This design was run with a modified .lib file in place of the original IHP SG13G2 PDK's. Gate delays, capacitances and power were changed (see the excerpt below), so these are not the results of the original IHP SG13G2. The PDK's .lef, .gds and wire RC files are unchanged.

File: config.mk
export PLATFORM = ihp-sg13g2
export DESIGN_NAME = fwd_hazard_unit
export DESIGN_NICKNAME = d
export VERILOG_FILES = /design/src/rtl/fwd_hazard_unit_pkg.sv /design/src/rtl/fwd_hold_buf.sv /design/src/rtl/fwd_hazard_unit.sv
export SDC_FILE = /design/constraint.sdc
export NUM_CORES = 1
export LEC_CHECK = 0
export BUFFER_PORTS_ARGS = -buffer_cell sg13g2_buf_1
export CAP_MARGIN = 40
export CORE_MARGIN = 30
export CORE_UTILIZATION = 39
export CTS_BUF_LIST = sg13g2_buf_16
export CTS_CLUSTER_DIAMETER = 60
export DETAILED_ROUTE_END_ITERATION = 6
export LIB_FILES = /design/modified/sg13g2_stdcell_typ_1p20V_25C.lib
export PLACE_DENSITY = 0.62
export SLEW_MARGIN = 20
export SYNTH_ARGS = -nofsm -noshare
export SYNTH_HDL_FRONTEND = slang
export SYNTH_SLANG_ARGS = --single-unit
File: constraint.sdc
create_clock -name clk -period 5.9 [get_ports clk]
set_clock_uncertainty 0.2 [all_clocks]
set_input_delay 0.59 -clock clk [delete_from_list [all_inputs] [get_ports clk]]
set_output_delay 0.59 -clock clk [all_outputs]
set_load 0.01 [all_outputs]
File: src/rtl/fwd_hazard_unit_pkg.sv
// Shared rv32i types for the forwarding/hazard slice: register and word aliases,
// the hold-entry record and the regfile select code.
package fwd_hazard_unit_pkg;

    typedef logic [4:0]  rv32i_reg;
    typedef logic [31:0] rv32i_word;

    localparam int fwd_sel_regfile = 0;

    typedef struct packed {
        logic      valid;
        rv32i_reg  rd;
        rv32i_word data;
    } hold_entry_t;

    // Architectural register match; x0 never matches anything.
    function automatic logic reg_match(input rv32i_reg a, input rv32i_reg b);
        return (a == b) && (a != '0);
    endfunction

endpackage

File: src/rtl/fwd_hold_buf.sv
// History of committed writebacks: a shift register (entry 0 youngest) with a
// parallel read-out of every entry for the bypass search.
module fwd_hold_buf
    import fwd_hazard_unit_pkg::*;
#(
    parameter int HOLD_DEPTH = 2,
    parameter int XLEN       = 32
) (
    input  logic                       clk,
    input  logic                       rst,
    input  logic                       push,
    input  logic [4:0]                 push_rd,
    input  logic [XLEN-1:0]            push_data,
    output logic [HOLD_DEPTH-1:0]      hold_valid,
    output logic [HOLD_DEPTH*5-1:0]    hold_rd,
    output logic [HOLD_DEPTH*XLEN-1:0] hold_data
);

    logic [HOLD_DEPTH-1:0] valid_reg;
    rv32i_reg              rd_reg   [HOLD_DEPTH];
    logic [XLEN-1:0]       data_reg [HOLD_DEPTH];

    genvar gi;
    generate
        for (gi = 0; gi < HOLD_DEPTH; gi++) begin : g_entry
            if (gi == 0) begin : g_head
                always_ff @(posedge clk or negedge rst) begin
                    if (!rst) begin
                        valid_reg[gi] <= 1'b0;
                        rd_reg[gi]    <= '0;
                        data_reg[gi]  <= '0;
                    end else if (push) begin
                        valid_reg[gi] <= 1'b1;
                        rd_reg[gi]    <= push_rd;
                        data_reg[gi]  <= push_data;
                    end
                end
            end else begin : g_tail
                always_ff @(posedge clk or negedge rst) begin
                    if (!rst) begin
                        valid_reg[gi] <= 1'b0;
                        rd_reg[gi]    <= '0;
                        data_reg[gi]  <= '0;
                    end else if (push) begin
                        valid_reg[gi] <= valid_reg[gi-1];
                        rd_reg[gi]    <= rd_reg[gi-1];
                        data_reg[gi]  <= data_reg[gi-1];
                    end
                end
            end

            assign hold_valid[gi]              = valid_reg[gi];
            assign hold_rd[gi*5 +: 5]          = rd_reg[gi];
            assign hold_data[gi*XLEN +: XLEN]  = data_reg[gi];
        end
    endgenerate

endmodule

File: src/rtl/fwd_hazard_unit.sv
// Operand bypass and load-use hazard detection for the EX stage, with a
// saturating count of stalled cycles.
module fwd_hazard_unit
    import fwd_hazard_unit_pkg::*;
#(
    parameter int NUM_SRC        = 2,
    parameter int NUM_FWD_STAGES = 2,
    parameter int LOAD_LAT       = 1,
    parameter int HOLD_DEPTH     = 2,
    parameter int XLEN           = 32,
    localparam int SELW          = $clog2(NUM_FWD_STAGES + HOLD_DEPTH + 1)
) (
    input  logic                           clk,
    input  logic                           rst,
    input  logic [NUM_SRC*5-1:0]           ex_src_addr,
    input  logic [NUM_SRC-1:0]             ex_src_valid,
    input  logic [NUM_FWD_STAGES*5-1:0]    stg_rd,
    input  logic [NUM_FWD_STAGES-1:0]      stg_we,
    input  logic [NUM_FWD_STAGES-1:0]      stg_load,
    input  logic [NUM_FWD_STAGES*XLEN-1:0] stg_data,
    input  logic                           wb_commit,
    input  logic [4:0]                     wb_rd,
    input  logic [XLEN-1:0]                wb_data,
    input  logic                           cnt_clr,
    output logic [NUM_SRC-1:0]             src_fwd_flag,
    output logic [NUM_SRC*SELW-1:0]        src_fwd_sel,
    output logic [NUM_SRC*XLEN-1:0]        src_fwd_data,
    output logic                           stall_req,
    output logic [31:0]                    stall_cycles
);

    logic [HOLD_DEPTH-1:0]      hold_valid;
    logic [HOLD_DEPTH*5-1:0]    hold_rd;
    logic [HOLD_DEPTH*XLEN-1:0] hold_data;
    logic [NUM_SRC-1:0]         src_not_ready;
    logic [31:0]                stall_cycles_reg;

    fwd_hold_buf #(
        .HOLD_DEPTH (HOLD_DEPTH),
        .XLEN       (XLEN)
    ) u_hold_buf (
        .clk        (clk),
        .rst        (rst),
        .push       (wb_commit && (wb_rd != 5'd0)),
        .push_rd    (wb_rd),
        .push_data  (wb_data),
        .hold_valid (hold_valid),
        .hold_rd    (hold_rd),
        .hold_data  (hold_data)
    );

    genvar gi;
    generate
        for (gi = 0; gi < NUM_SRC; gi++) begin : g_src
            rv32i_reg        addr;
            logic            hit;
            logic            not_ready;
            logic [SELW-1:0] win_sel;
            logic [XLEN-1:0] win_data;

            assign addr = ex_src_addr[gi*5 +: 5];

            // Youngest match wins; once hit is set, older producers are ignored
            // even if they would stall.
            always_comb begin
                hit       = 1'b0;
                not_ready = 1'b0;
                win_sel   = '0;
                win_data  = '0;
                if (ex_src_valid[gi] && (addr != '0)) begin
                    for (int k = 0; k < NUM_FWD_STAGES; k++) begin
                        if (!hit && stg_we[k] && reg_match(stg_rd[k*5 +: 5], addr)) begin
                            hit       = 1'b1;
                            win_sel   = SELW'(k + 1);
                            win_data  = stg_data[k*XLEN +: XLEN];
                            not_ready = stg_load[k] && (k < LOAD_LAT);
                        end
                    end
                    for (int h = 0; h < HOLD_DEPTH; h++) begin
                        if (!hit && hold_valid[h] && (hold_rd[h*5 +: 5] == addr)) begin
                            hit      = 1'b1;
                            win_sel  = SELW'(1 + NUM_FWD_STAGES + h);
                            win_data = hold_data[h*XLEN +: XLEN];
                        end
                    end
                end
            end

            assign src_not_ready[gi]              = not_ready;
            assign src_fwd_flag[gi]               = hit && !not_ready;
            assign src_fwd_sel[gi*SELW +: SELW]   = src_fwd_flag[gi] ? win_sel
                                                                     : SELW'(fwd_sel_regfile);
            assign src_fwd_data[gi*XLEN +: XLEN]  = src_fwd_flag[gi] ? win_data : '0;
        end
    endgenerate

    assign stall_req = |src_not_ready;

    always_ff @(posedge clk or negedge rst) begin
        if (!rst) begin
            stall_cycles_reg <= '0;
        end else if (cnt_clr) begin
            stall_cycles_reg <= '0;
        end else if (stall_req && (stall_cycles_reg != 32'hFFFF_FFFF)) begin
            stall_cycles_reg <= stall_cycles_reg + 32'd1;
        end
    end

    assign stall_cycles = stall_cycles_reg;

endmodule

File: ihp-sg13g2_excerpts/config.mk
# Some lines of ihp-sg13g2/config.mk
# The design's config.mk overrides what is set with ?=.
export DONT_USE_CELLS += \
sg13g2_lgcp_1 \
sg13g2_sighold \
sg13g2_slgcp_1 \
sg13g2_dfrbp_2
export CORE_MARGIN ?= 17.5
export PLACE_DENSITY ?= 0.65
export MIN_ROUTING_LAYER    ?= Metal2
export MAX_ROUTING_LAYER    ?= Metal5
File: ihp-sg13g2_excerpts/tech.lef
# Some lines of ihp-sg13g2/lef/sg13g2_tech.lef
LAYER Metal2
  TYPE ROUTING ;
  DIRECTION VERTICAL ;
  PITCH 0.48 ;
  WIDTH 0.20 ;
END Metal2
LAYER Metal3
  TYPE ROUTING ;
  DIRECTION HORIZONTAL ;
  PITCH 0.42 ;
  WIDTH 0.20 ;
END Metal3
LAYER Metal4
  TYPE ROUTING ;
  DIRECTION VERTICAL ;
  PITCH 0.48 ;
  WIDTH 0.20 ;
END Metal4
LAYER Metal5
  TYPE ROUTING ;
  DIRECTION HORIZONTAL ;
  PITCH 0.42 ;
  WIDTH 0.20 ;
END Metal5
# Some lines of ihp-sg13g2/lef/sg13g2_stdcell.lef
SITE CoreSite
  CLASS CORE ;
  SIZE 0.48 BY 3.78 ;
END CoreSite
File: ihp-sg13g2_excerpts/setRC.tcl
# Some lines of ihp-sg13g2/setRC.tcl
# Resistance in kohm and capacitance in pF, per um of wire. Final timing uses extracted values instead.
set_layer_rc -layer Metal2 -resistance 2.53519E-03 -capacitance 1.69121E-04
set_layer_rc -layer Metal3 -resistance 1.54329E-03 -capacitance 1.82832E-04
set_layer_rc -layer Metal4 -resistance 6.31424E-04 -capacitance 1.66454E-04
set_layer_rc -layer Metal5 -resistance 6.84051E-04 -capacitance 8.57431E-05
set_wire_rc -signal -resistance 2.07259E-03 -capacitance 1.73072E-04
set_wire_rc -clock -resistance 2.48603E-03 -capacitance 1.44812E-04
File: ihp-sg13g2_excerpts/modified/cells.lib
/* modified .lib (not the original values) */
/* Excerpt of the modified library that the flow read. Cells: for some kinds of gate, the type with
   the most total area after synthesis of the first run. It also covers part of the worst setup path
   after synthesis of the first run. Some of that path's arcs have their delay table, with only the
   index points near the path's slews and loads. Of an arc's conditions, only those that set its
   delay on the path are kept. The other tables are samples, cut to their first index points. Other
   cells, attributes and tables are omitted. */
/* /design/modified/sg13g2_stdcell_typ_1p20V_25C.lib (modified) */
library (sg13g2_stdcell_typ_1p20V_25C) {
  delay_model : table_lookup;
  capacitive_load_unit (1,pf);
  leakage_power_unit : "1pW";
  time_unit : "1ns";
  voltage_unit : "1V";
  nom_voltage : 1.2;
  power_lut_template (POWER_7x7ds1) {
    variable_1 : input_transition_time;
    variable_2 : total_output_net_capacitance;
  }
  lu_table_template (TIMING_DELAY_7x7ds1) {
    variable_1 : input_net_transition;
    variable_2 : total_output_net_capacitance;
  }
  power_lut_template (passive_POWER_7x1ds1) {
    variable_1 : input_transition_time;
  }
  cell (sg13g2_a21oi_1) {
    area : 9.072;
    cell_leakage_power : 112.187;
    pin (Y) {
      direction : "output";
      function : "!((A1*A2)+B1)";
      timing () {
        related_pin : "B1";
        timing_sense : negative_unate;
        timing_type : combinational;
        when : "(A1 * !A2)";
        cell_rise (TIMING_DELAY_7x7ds1) {
          index_1 ("0.0966, 0.174");
          index_2 ("0.001, 0.0234, 0.039");
          values ( \
            "0.0843396, 0.25148, 0.358655", \
            "0.103914, 0.291133, 0.399425" \
          );
        }
      }
      internal_power () {
        related_pin : "B1";
        rise_power (POWER_7x7ds1) {
          index_1 ("0.0186, 0.0966");
          index_2 ("0.001, 0.0234");
          values ( \
            "0.00136696, 0.0016397", \
            "0.00133073, 0.00148801" \
          );
        }
      }
    }
    pin (A1) {
      direction : "input";
      capacitance : 0.00322489;
      rise_capacitance : 0.00319493;
      fall_capacitance : 0.00325485;
    }
    pin (A2) {
      direction : "input";
      capacitance : 0.00326295;
      rise_capacitance : 0.00331253;
      fall_capacitance : 0.00321338;
    }
    pin (B1) {
      direction : "input";
      capacitance : 0.00307977;
      rise_capacitance : 0.00315522;
      fall_capacitance : 0.00300434;
    }
  }
  cell (sg13g2_and3_1) {
    area : 12.7008;
    cell_leakage_power : 167.195;
    pin (X) {
      direction : "output";
      function : "(A*B*C)";
      timing () {
        related_pin : "B";
        timing_sense : positive_unate;
        timing_type : combinational;
        cell_rise (TIMING_DELAY_7x7ds1) {
          index_1 ("0.0966, 0.174, 0.3294, 0.6408");
          index_2 ("0.001, 0.0234");
          values ( \
            "0.154439, 0.245103", \
            "0.181542, 0.274187", \
            "0.221967, 0.318315", \
            "0.279492, 0.384238" \
          );
        }
      }
    }
    pin (A) {
      direction : "input";
      capacitance : 0.00218072;
      rise_capacitance : 0.0021746;
      fall_capacitance : 0.00218683;
    }
    pin (B) {
      direction : "input";
      capacitance : 0.00216239;
      rise_capacitance : 0.00219862;
      fall_capacitance : 0.00212617;
    }
    pin (C) {
      direction : "input";
      capacitance : 0.00216933;
      rise_capacitance : 0.00221588;
      fall_capacitance : 0.00212278;
    }
  }
  cell (sg13g2_buf_1) {
    area : 7.2576;
    cell_leakage_power : 154.444;
    pin (X) {
      direction : "output";
      function : "A";
      timing () {
        related_pin : "A";
        timing_sense : positive_unate;
        timing_type : combinational;
        cell_fall (TIMING_DELAY_7x7ds1) {
          index_1 ("0.0186, 0.0966");
          index_2 ("0.0234, 0.039, 0.0648");
          values ( \
            "0.113286, 0.149913, 0.210176", \
            "0.149243, 0.185939, 0.246251" \
          );
        }
      }
    }
    pin (A) {
      direction : "input";
      capacitance : 0.00219549;
      rise_capacitance : 0.00222395;
      fall_capacitance : 0.00216703;
    }
  }
  cell (sg13g2_dfrbpq_1) {
    area : 48.9888;
    cell_leakage_power : 668.776;
    pin (Q) {
      direction : "output";
      function : "IQ";
      timing () {
        related_pin : "CLK";
        timing_sense : non_unate;
        timing_type : rising_edge;
        cell_rise (TIMING_DELAY_7x7ds1) {
          index_1 ("0.0186, 0.0966, 0.174");
          index_2 ("0.001, 0.0234");
          values ( \
            "0.184448, 0.261436", \
            "0.228782, 0.306448", \
            "0.259071, 0.336595" \
          );
        }
      }
    }
    pin (CLK) {
      direction : "input";
      capacitance : 0.00227114;
      rise_capacitance : 0.00243487;
      fall_capacitance : 0.00208012;
      internal_power () {
        rise_power (passive_POWER_7x1ds1) {
          index_1 ("0.0186, 0.0966");
          values ( \
            "0.00695948, 0.00671611" \
          );
        }
      }
    }
    pin (D) {
      direction : "input";
      capacitance : 0.00116409;
      rise_capacitance : 0.00115581;
      fall_capacitance : 0.00117237;
    }
    pin (RESET_B) {
      direction : "input";
      capacitance : 0.00417106;
      rise_capacitance : 0.0041792;
      fall_capacitance : 0.00416427;
    }
    ff (IQ,IQN) {
      clear : "RESET_B'";
      clocked_on : "CLK";
      next_state : "D";
    }
  }
  cell (sg13g2_inv_1) {
    area : 5.4432;
    cell_leakage_power : 49.1425;
    pin (Y) {
      direction : "output";
      function : "!(A)";
      timing () {
        related_pin : "A";
        timing_sense : negative_unate;
        timing_type : combinational;
        cell_rise (TIMING_DELAY_7x7ds1) {
          index_1 ("0.0186, 0.0966, 0.174");
          index_2 ("0.001, 0.0234");
          values ( \
            "0.0220042, 0.0908397", \
            "0.0426217, 0.136296", \
            "0.0529215, 0.172302" \
          );
        }
      }
    }
    pin (A) {
      direction : "input";
      capacitance : 0.0028101;
      rise_capacitance : 0.00286082;
      fall_capacitance : 0.0027594;
    }
  }
  cell (sg13g2_mux2_1) {
    area : 18.144;
    cell_leakage_power : 182.291;
    pin (X) {
      direction : "output";
      function : "(!S*A0)+(S*A1)";
      timing () {
        related_pin : "A0";
        timing_sense : positive_unate;
        timing_type : combinational;
        cell_rise (TIMING_DELAY_7x7ds1) {
          index_1 ("0.0186, 0.0966");
          index_2 ("0.001, 0.0234");
          values ( \
            "0.15708, 0.297491", \
            "0.22769, 0.368763" \
          );
        }
      }
      internal_power () {
        related_pin : "S";
        rise_power (POWER_7x7ds1) {
          index_1 ("0.0186, 0.0966, 0.174");
          index_2 ("0.001, 0.0234");
          values ( \
            "0.00499222, 0.00520155", \
            "0.00494199, 0.0051407", \
            "0.00492483, 0.0050846" \
          );
        }
      }
    }
    pin (A0) {
      direction : "input";
      capacitance : 0.00219663;
      rise_capacitance : 0.00223018;
      fall_capacitance : 0.00216308;
    }
    pin (A1) {
      direction : "input";
      capacitance : 0.00227884;
      rise_capacitance : 0.00231225;
      fall_capacitance : 0.00224543;
    }
    pin (S) {
      direction : "input";
      capacitance : 0.00398974;
      rise_capacitance : 0.00402631;
      fall_capacitance : 0.00395318;
    }
  }
  cell (sg13g2_nand3_1) {
    area : 9.072;
    cell_leakage_power : 102.006;
    pin (Y) {
      direction : "output";
      function : "!(A*B*C)";
      timing () {
        related_pin : "A";
        timing_sense : negative_unate;
        timing_type : combinational;
        cell_rise (TIMING_DELAY_7x7ds1) {
          index_1 ("0.0186, 0.0966");
          index_2 ("0.001, 0.0234, 0.039");
          values ( \
            "0.0335604, 0.117097, 0.17374", \
            "0.0645754, 0.173402, 0.231866" \
          );
        }
      }
    }
    pin (A) {
      direction : "input";
      capacitance : 0.0024478;
      rise_capacitance : 0.00247838;
      fall_capacitance : 0.00241723;
    }
    pin (B) {
      direction : "input";
      capacitance : 0.00255807;
      rise_capacitance : 0.00264767;
      fall_capacitance : 0.00246846;
    }
    pin (C) {
      direction : "input";
      capacitance : 0.00253229;
      rise_capacitance : 0.00263521;
      fall_capacitance : 0.00242938;
    }
  }
  cell (sg13g2_nor2_1) {
    area : 7.2576;
    cell_leakage_power : 52.2418;
    pin (Y) {
      direction : "output";
      function : "!(A+B)";
    }
    pin (A) {
      direction : "input";
      capacitance : 0.00234132;
      rise_capacitance : 0.00231938;
      fall_capacitance : 0.00236327;
    }
    pin (B) {
      direction : "input";
      capacitance : 0.00224768;
      rise_capacitance : 0.00230443;
      fall_capacitance : 0.00219091;
    }
  }
  cell (sg13g2_nor4_1) {
    area : 10.8864;
    pin (Y) {
      direction : "output";
      function : "!(A+B+C+D)";
      timing () {
        related_pin : "B";
        timing_sense : negative_unate;
        timing_type : combinational;
        cell_rise (TIMING_DELAY_7x7ds1) {
          index_1 ("0.0186, 0.0966, 0.174");
          index_2 ("0.001, 0.0234, 0.039");
          values ( \
            "0.218617, 0.744298, 1.10528", \
            "0.267989, 0.796091, 1.15826", \
            "0.301006, 0.837469, 1.20039" \
          );
        }
      }
    }
    pin (A) {
      direction : "input";
      capacitance : 0.0022998;
      rise_capacitance : 0.00227335;
      fall_capacitance : 0.00232624;
    }
    pin (B) {
      direction : "input";
      capacitance : 0.00231231;
      rise_capacitance : 0.00230528;
      fall_capacitance : 0.00231933;
    }
    pin (C) {
      direction : "input";
      capacitance : 0.00228869;
      rise_capacitance : 0.00229935;
      fall_capacitance : 0.00227803;
    }
    pin (D) {
      direction : "input";
      capacitance : 0.00218109;
      rise_capacitance : 0.00225183;
      fall_capacitance : 0.00211036;
    }
  }
  cell (sg13g2_o21ai_1) {
    area : 9.072;
    cell_leakage_power : 117.775;
    pin (Y) {
      direction : "output";
      function : "!((A1+A2)*B1)";
      timing () {
        related_pin : "A1";
        timing_sense : negative_unate;
        timing_type : combinational;
        cell_fall (TIMING_DELAY_7x7ds1) {
          index_1 ("0.0186, 0.0966");
          index_2 ("0.001, 0.0234, 0.039");
          values ( \
            "0.0658066, 0.200765, 0.292656", \
            "0.103961, 0.250708, 0.343264" \
          );
        }
      }
    }
    pin (A1) {
      direction : "input";
      capacitance : 0.00316926;
      rise_capacitance : 0.00325633;
      fall_capacitance : 0.00308218;
    }
    pin (A2) {
      direction : "input";
      capacitance : 0.00314016;
      rise_capacitance : 0.00331589;
      fall_capacitance : 0.00296444;
    }
    pin (B1) {
      direction : "input";
      capacitance : 0.00301705;
      rise_capacitance : 0.00310164;
      fall_capacitance : 0.00293246;
    }
  }
  cell (sg13g2_or2_1) {
    area : 9.072;
    cell_leakage_power : 114.895;
    pin (X) {
      direction : "output";
      function : "(A+B)";
      timing () {
        related_pin : "B";
        timing_sense : positive_unate;
        timing_type : combinational;
        cell_rise (TIMING_DELAY_7x7ds1) {
          index_1 ("0.0186, 0.0966, 0.174");
          index_2 ("0.001, 0.0234");
          values ( \
            "0.0683698, 0.154339", \
            "0.113138, 0.20002", \
            "0.141209, 0.229195" \
          );
        }
      }
    }
    pin (A) {
      direction : "input";
      capacitance : 0.00261688;
      rise_capacitance : 0.00260686;
      fall_capacitance : 0.00262688;
    }
    pin (B) {
      direction : "input";
      capacitance : 0.00243495;
      rise_capacitance : 0.0024899;
      fall_capacitance : 0.00237999;
    }
  }
  cell (sg13g2_xor2_1) {
    area : 14.5152;
    cell_leakage_power : 134.916;
    pin (X) {
      direction : "output";
      function : "(A^B)";
      timing () {
        related_pin : "A";
        timing_sense : positive_unate;
        timing_type : combinational;
        when : "!B";
        cell_fall (TIMING_DELAY_7x7ds1) {
          index_1 ("0.0186, 0.0966");
          index_2 ("0.001, 0.0234");
          values ( \
            "0.125349, 0.213342", \
            "0.166712, 0.256154" \
          );
        }
      }
    }
    pin (A) {
      direction : "input";
      capacitance : 0.00448131;
      rise_capacitance : 0.00453465;
      fall_capacitance : 0.00442797;
    }
    pin (B) {
      direction : "input";
      capacitance : 0.00400578;
      rise_capacitance : 0.00406908;
      fall_capacitance : 0.00394247;
    }
  }
}
(results with the modified .lib)
After elaboration in Yosys (flattened, before gate mapping)
Cells that the tools add are included.

Register bits after elaboration: 108. Input bits: 131. Output and inout bits: 105. Logic and storage cells: 104.

Add/subtract/negate cells: 1. Equal/unequal tests: 9. Multiplexer cells: 48. Reduce and logical (&&, ||, !) cells: 39.

Operators by type and width (count): two-way mux 32 bit (14); == test 5 bit (8); adder 32 x 1 -> 32 bit, second input constant (1); inequality test 32 bit, second input constant (1); two-way mux 3 bit (10); nonzero test 5 bit (5); logical AND 1 bit (24); two-way mux 1 bit (24); zero test 1 bit (8); nonzero test 2 bit (1); OR reduction 2 bit (1).

Logic depth before layout (Yosys ltp)
Gate-level depths: netlist of the first run.

Word-level depth: 22. Depth in mapped cells: 10. Depth with buffers taken out: 7.

Cells and area by module
Synthesis of the first run repeated with hierarchy kept, for this count alone.

Cells, all modules: 1037. Area, all modules: 15288.7 um^2.

By module, submodules not included: fwd_hazard_unit (times used 1, cells each 876, area each 9901.7 um^2, seq. area each 1567.6 um^2); fwd_hold_buf (times used 1, cells each 161, area each 5387.0 um^2, seq. area each 3723.1 um^2).

Least setup slack after synthesis of the first run
OpenSTA, ideal clock, no wires.

Path kind: input port to output port. Start: input ex_src_addr[8]. End: output src_fwd_data[34]. Arrival time: 2.027 ns. Required time: 5.110 ns. Path slack: 3.083 ns. Stages on the path: 10. Buffers on the path: 4. Cells stage by stage: buf_2 xor2_1 nor4_1 and3_1 buf_1 or2_1 o21ai_1 buf_2 buf_1 a21oi_1.

Longest elaborated chain between the ends: 22. Elaborated cells between the ends (all ways): 37. Classes of those cells: eq/ne (4); mux (17); reduce/logical (16).

Ends and longest elaborated chain: from (decl) (RTL line fwd_hazard_unit.sv:15) `input logic [NUM_SRC*5-1:0] ex_src_addr,`; == test 5 bit (RTL line fwd_hazard_unit_pkg.sv:18) `return (a == b) && (a != '0);`; logical AND 1 bit (RTL line fwd_hazard_unit_pkg.sv:18); logical AND 1 bit (RTL line fwd_hazard_unit.sv:72) `if (!hit && stg_we[k] && reg_match(stg_rd[k*5 +: 5], addr)) begin`; two-way mux 1 bit (RTL line fwd_hazard_unit.sv:72); two-way mux 1 bit (RTL line fwd_hazard_unit.sv:70) `if (ex_src_valid[gi] && (addr != '0)) begin`; zero test 1 bit (RTL line fwd_hazard_unit.sv:72); logical AND 1 bit (2 in series) (RTL line fwd_hazard_unit.sv:72); two-way mux 1 bit (RTL line fwd_hazard_unit.sv:72); [4 not listed]; two-way mux 1 bit (RTL line fwd_hazard_unit.sv:80) `if (!hit && hold_valid[h] && (hold_rd[h*5 +: 5] == addr)) begin`; two-way mux 1 bit (RTL line fwd_hazard_unit.sv:70); zero test 1 bit (RTL line fwd_hazard_unit.sv:80); logical AND 1 bit (2 in series) (RTL line fwd_hazard_unit.sv:80); two-way mux 1 bit (RTL line fwd_hazard_unit.sv:80); two-way mux 1 bit (RTL line fwd_hazard_unit.sv:70); logical AND 1 bit (RTL line fwd_hazard_unit.sv:90) `assign src_fwd_flag[gi] = hit && !not_ready;`; two-way mux 32 bit * (RTL line fwd_hazard_unit.sv:93) `assign src_fwd_data[gi*XLEN +: XLEN] = src_fwd_flag[gi] ? win_data : '0;`; to (decl) (RTL line fwd_hazard_unit.sv:27) `output logic [NUM_SRC*XLEN-1:0] src_fwd_data,`.

Mark *: on every way between the ends. The rest lies on a longest branch, timed or not. The select of a mux whose other input is x is not followed.

Worst setup path in the final report of the first run
Start: input ex_src_addr[9]. End: output src_fwd_data[63].

The elaborated chain is that of the path after synthesis.

The excerpt's cells in the synthesized netlist of the first run
Instances and area: dfrbpq_1 (count 108, total area 5290.8 um^2); mux2_1 (count 97, total area 1760.0 um^2); a21oi_1 (count 137, total area 1242.9 um^2); nand3_1 (count 80, total area 725.8 um^2); nor2_1 (count 95, total area 689.5 um^2); xor2_1 (count 32, total area 464.5 um^2); buf_1 (count 58, total area 420.9 um^2); and3_1 (count 15, total area 190.5 um^2); o21ai_1 (count 15, total area 136.1 um^2); inv_1 (count 16, total area 87.1 um^2); nor4_1 (count 6, total area 65.3 um^2); or2_1 (count 4, total area 36.3 um^2); other types (20) (count 274, total area 2977.4 um^2); all cells (count 937, total area 14087.0 um^2).

Slew, load and delay along the worst setup path after synthesis of the first run
OpenSTA, ideal clock, no wires.

Path kind: input port to output port. Input arrival: 0.5900 ns.

Arc by arc: buf_2 (pins A to X, transitions fall to fall, slew at the input 0.0000 ns, load capacitance 0.0195 pF, cell delay 0.0810 ns, output arrival 0.6710 ns); xor2_1 (pins A to X, transitions fall to fall, slew at the input 0.0441 ns, load capacitance 0.0023 pF, cell delay 0.1441 ns, output arrival 0.8150 ns); nor4_1 (pins B to Y, transitions fall to rise, slew at the input 0.0648 ns, load capacitance 0.0022 pF, cell delay 0.2761 ns, output arrival 1.0911 ns); and3_1 (pins B to X, transitions rise to rise, slew at the input 0.2061 ns, load capacitance 0.0022 pF, cell delay 0.1950 ns, output arrival 1.2861 ns); buf_1 (pins A to X, transitions rise to rise, slew at the input 0.0396 ns, load capacitance 0.0202 pF, cell delay 0.1208 ns, output arrival 1.4069 ns); or2_1 (pins B to X, transitions rise to rise, slew at the input 0.0957 ns, load capacitance 0.0054 pF, cell delay 0.1298 ns, output arrival 1.5367 ns); o21ai_1 (pins A1 to Y, transitions rise to fall, slew at the input 0.0459 ns, load capacitance 0.0025 pF, cell delay 0.0884 ns, output arrival 1.6252 ns); buf_2 (pins A to X, transitions fall to fall, slew at the input 0.0540 ns, load capacitance 0.0185 pF, cell delay 0.1064 ns, output arrival 1.7315 ns); buf_1 (pins A to X, transitions fall to fall, slew at the input 0.0441 ns, load capacitance 0.0300 pF, cell delay 0.1407 ns, output arrival 1.8722 ns); a21oi_1 (pins B1 to Y, transitions fall to rise, slew at the input 0.1047 ns, load capacitance 0.0100 pF, cell delay 0.1544 ns, output arrival 2.0266 ns).

Arrival time: 2.0266 ns. Required time: 5.1100 ns. Path slack: 3.0834 ns.

(results with the modified .lib)
==> results of run 1 <==
## worst max path at each step
stage                    from               end  slack [ns]  depth (start not counted)
3_5_place_dp        stg_rd[0]  src_fwd_data[14]        1.60                         10
3_3_place_gp        stg_rd[0]  src_fwd_data[14]        1.64                         10
6_report       ex_src_addr[9]  src_fwd_data[63]        1.62                         10
2_1_floorplan  ex_src_addr[8]  src_fwd_data[34]        3.08                         10
5_1_grt             stg_rd[0]  src_fwd_data[14]        1.37                         10
4_1_cts             stg_rd[0]  src_fwd_data[14]        1.59                         10
## cells in the mapped netlist, types with 4 or more instances
master    number
nor3_1        10
and3_1        15
o21ai_1       15
nand2b_1       7
xnor2_1       11
nand4_1       19
and4_1        10
or2_1          4
buf_2         23
xor2_1        32
a21o_1        61
inv_1         16
nand3_1       80
nor4_1         6
nor2_1        95
and2_1         7
mux2_1        97
a21oi_1      137
nor2b_1       19
nand2_1       75
nor4_2         8
buf_1         58
dfrbpq_1     108
buf_4          9
## worst max-delay path: cells and delay by family
kind | cells | cell delay (ns)
xor gates and xnor gates | 1 | 0.23
buffers and inverters | 4 | 0.90
AOI/OAI and AO/OA | 1 | 0.14
and+or+nand+nor | 4 | 1.62
## stage by stage
step	cells	setup WS (ns)	total power, uW	utilization (%)	instance area, sq um
detailed placement	1176	1.60	864	43.7	15700
global placement	1176	1.64	860	43.7	15700
floorplan	937	3.08	789	-	14100
global route	1197	1.37	1440	45.9	16500
CTS	1197	1.59	1380	45.9	16500
finish	1197	1.62	1370	45.9	16500
## power breakdown
group          switching [uW]  internal (uW)
clock                     199            313
sequential               35.2            667
combinational            95.1           63.0
total                     329           1040
## per-layer routing
metal / vias to the layer above / global-route usage (%)
Metal1: 3864 / -
Metal3: 173 / 14.1
Metal5: - / 0
Metal4: 0 / 0.209
Metal2: 3557 / 20.0
## kinds of logic (layout without fill, tap and decap cells)
family	Yosys count	in the layout
flops	108	108
buf+inv	111	371
xor+xnor	43	43
mux	97	97
simple gates	361	361
compound gates	217	217
## layout make-up
type | instances | area [sq um] | share of cell area [%]
clock buffer | 17 | 771 | 4.69
clock inverter | 4 | 21.8 | 0.132
inverter | 17 | 98.0 | 0.596
multi-input combinational | 718 | 7850 | 47.7
sequential | 108 | 5290 | 32.2
timing repair buffer | 333 | 2420 | 14.7
==> flow_summary_export.csv, run 1 <==
group,metric,value,unit
status,status,"finished, violations left",
status,violations,"max-fanout violations",
final_layout,nets,1326,
detailed_routing,ant_nets,0,
cts,cts.path.max_buffers,2,
detailed_routing,totalWireLength,40400,um
logic_synthesis,yosys.area_share.simple,23.1,%
global_route,grt.total_usage,8.44,%
cts,cts_hold_buf,0,
global_route,antenna_found_initial,0,
cts,cts_inserted_buffers,17,
timing,fin_hold_ws,0.178,ns
final_layout,n_fill_cell,2210,
die,start_util,39.3,%
cts,clockRootBuffer,"buf_16",
worst_setup_path,cp.arrival,3.49,ns
die,rows,50,
worst_hold_path,min_from,"u_hold_buf.hold_valid[0]",
worst_setup_path,r2r.worst_path.cells,5,
logic_synthesis,ys_types,32,
detailed_routing,dr_wl_metal3,19300,um
cts,worstSkewPairLatency,0.23,ns
timing,worst_pin_slew,0.975,ns
worst_setup_path,r2r_slack,3.53,ns
detailed_routing,vias,7594,
worst_hold_path,hold_end,"u_hold_buf.hold_valid[0]",
logic_synthesis,synth_area_leaders,"dfrbpq_1, mux2_1, a21oi_1",
cts,htree_levels,4,
timing,fin_setup_tns,0,ns
timing,setup_viol,0,
worst_setup_path,worstPathCellList,"buf_1 -> xor2_1 -> nor2_1 -> and3_1 -> nor4_2 -> buf_1 -> buf_1 -> nand2_1 -> a21oi_1 -> buf_1",
timing,hold_viol,0,
logic_synthesis,mappedNetlistArea,14100,sq um
final_layout,layout_commonest_cell,"buf_1",
die,die_w,250,um
cts,cts_tree,"built",
worst_setup_path,crit_fanout,8,
detailed_routing,viasPerCell,6.34,
timing,final_max_slew_viol_count,0,
detailed_routing,drt-metal2-wl,19800,um
logic_synthesis,synthXorXnorAreaFrac,4.43,%
final_layout,layout_common_cells,"buf_1, a21oi_1, dfrbpq_1, mux2_1, nor2_1",
worst_setup_path,cp.required,5.11,ns
worst_setup_path,crit_top_cell,"buf_1",
timing,relSlewSlack,61.1,%
die,die_area,62500,sq um
placed_design,place_congestion,0.572,
logic_synthesis,synth_ff_type,"dfrbpq_1",
worst_setup_path,critPathSlowestCell,"nor4_2",
die,die_h,250,um
final_layout,area_growth,16.8,%
logic_synthesis,synth_cells,937,
detailed_routing,drtIter0Drc,478,
timing,fmaxAchievable,0.233,GHz
logic_synthesis,avgSynthCellArea,15.0,sq um
final_layout,diodes,0,
logic_synthesis,yosysWarnings,1,
worst_setup_path,slowest_delay,0.93,ns
placed_design,portBuffers,234,
logic_synthesis,yosysTopAreaCell,"dfrbpq_1",
global_route,gr-total-overflow,0,
logic_synthesis,syn_nets,1068,
worst_hold_path,min_path_cells,1,
logic_synthesis,synth_compound_area_share,15.7,%
cts,ctsResizeCount,0,
pwr,power_density,83.5,nW/um^2
worst_setup_path,startpoint_type,"input port",
logic_synthesis,synth.area.mux_share,12.5,%
die,num_tap_cells,0,
detailed_routing,drc,0,
logic_synthesis,synth_seq_cells,108,
die,num_io_pins,236,
cts,clkSlewWorstSetupHoldPaths,0.03,ns
detailed_routing,dr.pass1.iters,5,
worst_hold_path,min_path_type,"reg2reg",
pwr,power.leakage,0.973,uW
final_layout,drive_gt1_share,2.51,%
final_layout,largest_reg_flops,64,
timing,min_period_over_period,72.6,%
timing,grt_setup_unrepaired,"no",
worst_setup_path,r2r-end,"stall_cycles[30]",
worst_setup_path,reg2reg_from,"stall_cycles[3]",
cts,cts_sinks,108,
global_route,grt_pass1_wl,58900,um
worst_setup_path,endpoint_kind,"output pin",
die,core,35800,sq um
detailed_routing,wl_per_cell,33.8,um
detailed_routing,dr_wl_metal4,1360,um
global_route,grt_pass1_vias,7855,
logic_synthesis,yosysSeqAreaShare,37.6,%
logic_synthesis,synth_top_cell_area_share,37.6,%
detailed_routing,top_layer_used,"Metal4",
logic_synthesis,synth_comb_area_leader,"simple AND/OR/NAND/NOR gates",
timing,fanout_violations,1,
worst_setup_path,path_class,"in2out",
cts,post_cts.repair.setup_buffers,0,
global_route,grt_max_degree,17,
placed_design,place_hpwl,33700,um
timing,finalCriticalPeriod,4.28,ns
pwr,peakVddDrop,2.31,mV
flow_run,drv_cap,0,
(Power assumes the default switching activity.)
==> run 2: changes to the inputs <==
--- a/config.mk
+++ b/config.mk
@@ -5,6 +5,7 @@
 export SDC_FILE = /design/constraint.sdc
 export NUM_CORES = 1
 export LEC_CHECK = 0
+export ABC_AREA = 1
 export BUFFER_PORTS_ARGS = -buffer_cell sg13g2_buf_1
 export CAP_MARGIN = 40
 export CORE_MARGIN = 30
==> constraint.sdc (replaced) <==
create_clock -name clk -period 4.4 [get_ports clk]
set_clock_uncertainty 0.2 [all_clocks]
set_input_delay 0.44 -clock clk [delete_from_list [all_inputs] [get_ports clk]]
set_output_delay 0.44 -clock clk [all_outputs]
set_load 0.01 [all_outputs]
(results with the modified .lib)
==> flow_summary_export.csv, run 2 <==
group,metric,value,unit
logic_synthesis,ys_top_cells_by_count,"nand2_1, inv_1, a21oi_1, o21ai_1, dfrbpq_1",
global_route,grt_pass1_vias,7979,
placed_design,placedInstanceArea,15400,sq um
global_route,grt.busiest_layer,"Metal2",
global_route,antenna_found_initial,0,
cts,clkSlewWorstSetupHoldPaths,0.03,ns
placed_design,place_congestion,0.573,
timing,fin_setup_tns,0,ns
logic_synthesis,synth_ff_type,"dfrbpq_1",
worst_setup_path,startpoint_type,"flip-flop",
worst_setup_path,cp.arrival,3.93,ns
logic_synthesis,syn_nets,1171,
die,die_area,60500,sq um
final_layout,diodes,0,
logic_synthesis,synth_area_leaders,"dfrbpq_1, nand2_1, a21oi_1",
final_layout,largest_reg_flops,64,
final_layout,n_fill_cell,2157,
timing,final_max_slew_viol_count,0,
detailed_routing,ant_nets,0,
logic_synthesis,yosysWarnings,1,
logic_synthesis,yosysSeqAreaShare,39.2,%
worst_setup_path,slowest_delay,0.26,ns
timing,hold_viol,0,
cts,cts_inserted_buffers,17,
detailed_routing,drtIter0Drc,473,
final_layout,nets,1478,
worst_setup_path,crit_path_end,"stall_cycles[27]",
cts,cts.path.max_buffers,2,
placed_design,place_hpwl,33300,um
worst_setup_path,critPathSlowestCell,"dfrbpq_1",
die,num_tap_cells,0,
cts,cts_hold_buf,0,
logic_synthesis,synth_most_common_cell,"nand2_1",
logic_synthesis,synth_seq_cells,108,
worst_setup_path,r2r.worst_path.cells,32,
timing,grt_setup_unrepaired,"no",
detailed_routing,wl_per_cell,30.1,um
global_route,gr-total-overflow,0,
final_layout,multi_input_area,6820,sq um
pwr,power.leakage,0.925,uW
timing,worst_pin_slew,0.845,ns
die,die_w,246,um
worst_setup_path,reg2reg_from,"stall_cycles[0]",
status,status,"finished, violations left",
worst_setup_path,r2r-end,"stall_cycles[27]",
final_layout,postLayoutCoreUtil,47.4,%
timing,min_period_over_period,92.0,%
logic_synthesis,synth_top_cell_area_share,39.2,%
detailed_routing,totalWireLength,40600,um
logic_synthesis,mappedNetlistArea,13500,sq um
global_route,grt_use_metal4,0.439,%
detailed_routing,drc,0,
cts,htree_levels,4,
global_route,grt_max_degree,17,
cts,cts_sinks,108,
final_layout,stdcell_area,16300,sq um
final_layout,layout_commonest_cell,"buf_1",
timing,fanout_violations,1,
logic_synthesis,synth_cells,1040,
die,core,34300,sq um
logic_synthesis,yosysTopAreaCell,"dfrbpq_1",
final_layout,seqCellArea,5290,sq um
cts,clockRootBuffer,"buf_16",
timing,fmaxAchievable,0.247,GHz
worst_setup_path,endpoint_kind,"flip-flop",
pwr,power_density,112,nW/um^2
final_layout,layout_common_cells,"buf_1, nand2_1, inv_1, a21oi_1, o21ai_1",
worst_hold_path,min_path_type,"reg2reg",
cts,worstSkewPairLatency,0.23,ns
global_route,grt_util_metal2,21.4,%
worst_setup_path,crit_path_start,"stall_cycles[0]",
flow_run,drv_cap,0,
detailed_routing,vias,7930,
status,violations,"max-fanout violations",
placed_design,portBuffers,234,
die,rows,49,
global_route,grt_pass1_wl,59300,um
pwr,peakVddDrop,2.76,mV
timing,setup_viol,0,
global_route,gr-usage-metal3,13.7,%
timing,relSlewSlack,66.3,%
worst_setup_path,path_class,"reg2reg",
die,die_h,246,um
final_layout,area_growth,20.6,%
logic_synthesis,ys_types,27,
detailed_routing,viasPerCell,5.88,
logic_synthesis,avgSynthCellArea,13.0,sq um
global_route,grt.total_usage,8.66,%
die,num_io_pins,236,
die,start_util,39.3,%
final_layout,drive_gt1_share,6.08,%
worst_setup_path,r2r_slack,0.35,ns
detailed_routing,dr.pass1.iters,4,
worst_setup_path,crit_fanout,7,
cts,cts_tree,"built",
worst_setup_path,cp.required,4.29,ns
timing,finalCriticalPeriod,4.05,ns
==> run 2: critical path: cells and delay by family (launching register included) <==
family / cells / cell delay [ns]
buf+inv: 17 / 1.46
simple gates: 15 / 2.01
flops: 1 / 0.26
==> run 2: per-stage QoR <==
stage          power, uW  instances  worst slack (ns)  hold slack, ns
2_1_floorplan       1040       1040             0.641           0.141
3_3_place_gp        1140       1315             0.159           0.159
3_5_place_dp        1140       1315            0.0499           0.163
4_1_cts             1840       1336            0.0235           0.175
5_1_grt             1910       1349          0.000207           0.198
6_report            1830       1349             0.353           0.174
==> run 2: per-layer routing <==
layer | wire length, um | vias to the layer above
Metal1 | - | 4116
Metal5 | 0 | -
Metal3 | 17900 | 210
Metal4 | 1770 | 0
Metal2 | 20900 | 3604
==> run 2: worst min path at each step <==
stage	start	cells past startpoint	to	slack, ns
floorplan	u_hold_buf.hold_valid[0]	2	u_hold_buf.hold_valid[0]	0.14
global placement	u_hold_buf.hold_data[61]	2	u_hold_buf.hold_data[61]	0.16
detailed placement	u_hold_buf.hold_data[38]	2	u_hold_buf.hold_data[38]	0.16
CTS	u_hold_buf.hold_data[38]	2	u_hold_buf.hold_data[38]	0.17
global route	u_hold_buf.hold_data[50]	2	u_hold_buf.hold_data[50]	0.20
finish	u_hold_buf.hold_data[38]	2	u_hold_buf.hold_data[38]	0.17
==> run 2: timing repair <==
| item | CTS | global route |
|---|---|---|
| resized for setup | 0 | 1 |
| setup endpoints to repair | 0 | 31 |
| setup buffers | 0 | 13 |
==> run 2: power by group <==
group / internal, uW / total, uW / switching [uW]
registers: 889 / 925 / 36.1
clock network: 420 / 690 / 270
logic: 65.5 / 214 / 148
==> run 2: cells by family after synthesis <==
group                  Yosys count  synth area share [%]
AO/OA/AOI/OAI                  251                  17.5
XOR/XNOR                        20                  2.15
flip-flops                     108                  39.2
multiplexers                    34                  4.57
AND/OR/NAND/NOR                425                  26.3
buffers and inverters          202                  10.2
==> run 2: area by class of cell <==
class / instances / area share [%]
clock buffers: 17 / 4.74
clock inverters: 4 / 0.134
inverters: 137 / 4.73
multi-input cells: 730 / 41.9
flip-flops and latches: 108 / 32.5
repair buffers: 353 / 16.0
==> run 3: changes to the inputs <==
--- a/config.mk
+++ b/config.mk
@@ -15,6 +15,7 @@
 export DETAILED_ROUTE_END_ITERATION = 6
 export LIB_FILES = /design/modified/sg13g2_stdcell_typ_1p20V_25C.lib
 export PLACE_DENSITY = 0.62
+export SETUP_SLACK_MARGIN = 0.5
 export SLEW_MARGIN = 20
 export SYNTH_ARGS = -nofsm -noshare
 export SYNTH_HDL_FRONTEND = slang
(results with the modified .lib)
==> flow_summary_export.csv, run 3 (synthesized netlist as in run 2, its figures left out) <==
group,metric,value,unit
flow_run,drv_cap,0,
die,num_tap_cells,0,
final_layout,stdcell_area,17100,sq um
worst_setup_path,endpoint_kind,"flip-flop",
final_layout,layout_common_cells,"buf_1, nand2_1, inv_1, a21oi_1, o21ai_1",
die,start_util,39.3,%
detailed_routing,dr.pass1.iters,5,
detailed_routing,wl_per_cell,29.6,um
detailed_routing,dr_wl_metal4,2400,um
worst_setup_path,critPathSlowestCell,"dfrbpq_2",
die,die_h,246,um
final_layout,area_growth,26.9,%
cts,clkSlewWorstSetupHoldPaths,0.03,ns
timing,setup_viol,0,
placed_design,placedInstanceArea,15400,sq um
cts,cts_sinks,108,
detailed_routing,ant_nets,0,
global_route,grt_pass1_vias,8306,
status,violations,"max-fanout violations",
worst_setup_path,crit_top_cell,"buf_1",
detailed_routing,drc,0,
timing,final_max_slew_viol_count,0,
placed_design,place_hpwl,33300,um
detailed_routing,totalWireLength,42400,um
cts,htree_levels,4,
worst_setup_path,crit_family,"buffers and inverters",
worst_setup_path,cp.required,4.28,ns
die,rows,49,
global_route,gr-total-overflow,0,
worst_setup_path,slowest_delay,0.23,ns
worst_setup_path,cp_num_buf_inv,41,
timing,finalCriticalPeriod,4.23,ns
timing,min_period_over_period,96.0,%
final_layout,drive_gt1_share,7.96,%
cts,cts.path.max_buffers,2,
die,num_io_pins,236,
timing,fin_setup_tns,0,ns
final_layout,n_fill_cell,2104,
pwr,power_density,107,nW/um^2
worst_setup_path,startpoint_type,"flip-flop",
placed_design,portBuffers,234,
cts,clockRootBuffer,"buf_16",
worst_hold_path,min_path_type,"reg2reg",
global_route,grt_pass1_wl,61400,um
status,status,"finished, violations left",
worst_setup_path,crit_fanout,4,
cts,worstSkewPairLatency,0.23,ns
timing,grt_setup_unrepaired,"yes",
global_route,grt.total_usage,8.95,%
global_route,grt_max_degree,17,
final_layout,layout_commonest_cell,"buf_1",
timing,fmaxAchievable,0.237,GHz
die,core,34300,sq um
timing,worst_pin_slew,0.819,ns
detailed_routing,drt-metal2-wl,21500,um
final_layout,largest_reg_flops,64,
detailed_routing,drtIter0Drc,496,
worst_setup_path,path_class,"reg2reg",
pwr,peakVddDrop,2.77,mV
global_route,antenna_found_initial,0,
final_layout,diodes,0,
worst_setup_path,cp.arrival,4.11,ns
final_layout,nets,1561,
cts,cts_inserted_buffers,17,
timing,relSlewSlack,67.3,%
pwr,power.leakage,0.910,uW
cts,cts_tree,"built",
detailed_routing,dr_wl_metal3,18500,um
detailed_routing,vias,8458,
die,die_w,246,um
placed_design,place_congestion,0.573,
timing,fanout_violations,1,
timing,hold_viol,0,
die,die_area,60500,sq um
cts,cts_hold_buf,0,
detailed_routing,viasPerCell,5.91,
-- run 3: changes by cell type in the layout (fill, tap and decap cells not counted) --
cell      before  now
buf_1        342  403
buf_2          9   21
buf_8          1   10
nand2_1      241  234
nand2_2       43   50
dfrbpq_1     108  106
dfrbpq_2       0    2
buf_16        17   18
nor2_1         5    4
nor2_2         0    1
-- run 3: worst reg2reg max path: cells and delay by family, from the launching register on --
kind	cells	stage delay (ns)
AND/OR/NAND/NOR	7	0.73
flip-flops	1	0.23
buffers and inverters	41	2.97
-- run 3: where the power goes --
group | switching, uW | internal [uW]
Combinational | 149 | 69.0
Sequential | 36.0 | 889
Clock | 271 | 420
Total | 456 | 1380
-- run 3: through the flow --
step	setup WS [ns]	utilization, %	hold slack [ns]	power, uW	std cells
CTS	0.521	48.6	0.175	1840	1405
floorplan	0.641	-	0.141	1040	1040
global route	-0.0614	49.9	0.198	1920	1432
finish	0.174	49.9	0.174	1830	1432
global placement	0.159	44.8	0.159	1140	1315
detailed placement	0.0499	44.8	0.163	1140	1315
-- run 3: final cells by class --
cell class | instances | area, sq um | area share [%]
Clock buffer | 17 | 771 | 4.50
Sequential cell | 108 | 5290 | 30.9
Timing Repair Buffer | 436 | 3410 | 19.9
Inverter | 137 | 769 | 4.49
Multi-Input combinational cell | 730 | 6850 | 40.0
Clock inverter | 4 | 21.8 | 0.127
-- run 3: path summary, 6_finish.rpt --
path                                     startpoint                        to  slack, ns  cells past startpoint
min in group asynchronous                       rst  u_hold_buf.hold_data[18]       0.40                      1
min reg2reg                u_hold_buf.hold_data[38]  u_hold_buf.hold_data[38]       0.17                      2
min                        u_hold_buf.hold_data[38]  u_hold_buf.hold_data[38]       0.17                      2
max                                 stall_cycles[0]           stall_cycles[8]       0.17                     48
max reg2reg                         stall_cycles[0]           stall_cycles[8]       0.17                     48
max in group asynchronous                       rst           stall_cycles[2]       2.67                      5
-- run 3: metal layers --
metal | part of all wire (%) | track usage, %
Metal2 | 51 | 22.2
Metal3 | 44 | 13.9
Metal4 | 5.7 | 0.666
Metal5 | 0.064 | 0
-- run 3: repair_timing --
action / in CTS / in global routing
setup endpoints to repair: 31 / 32
gates resized for setup: 2 / 52
endpoints found under the hold margin: 0 / 0
pin swaps: 1 / 9
setup buffers: 69 / 27
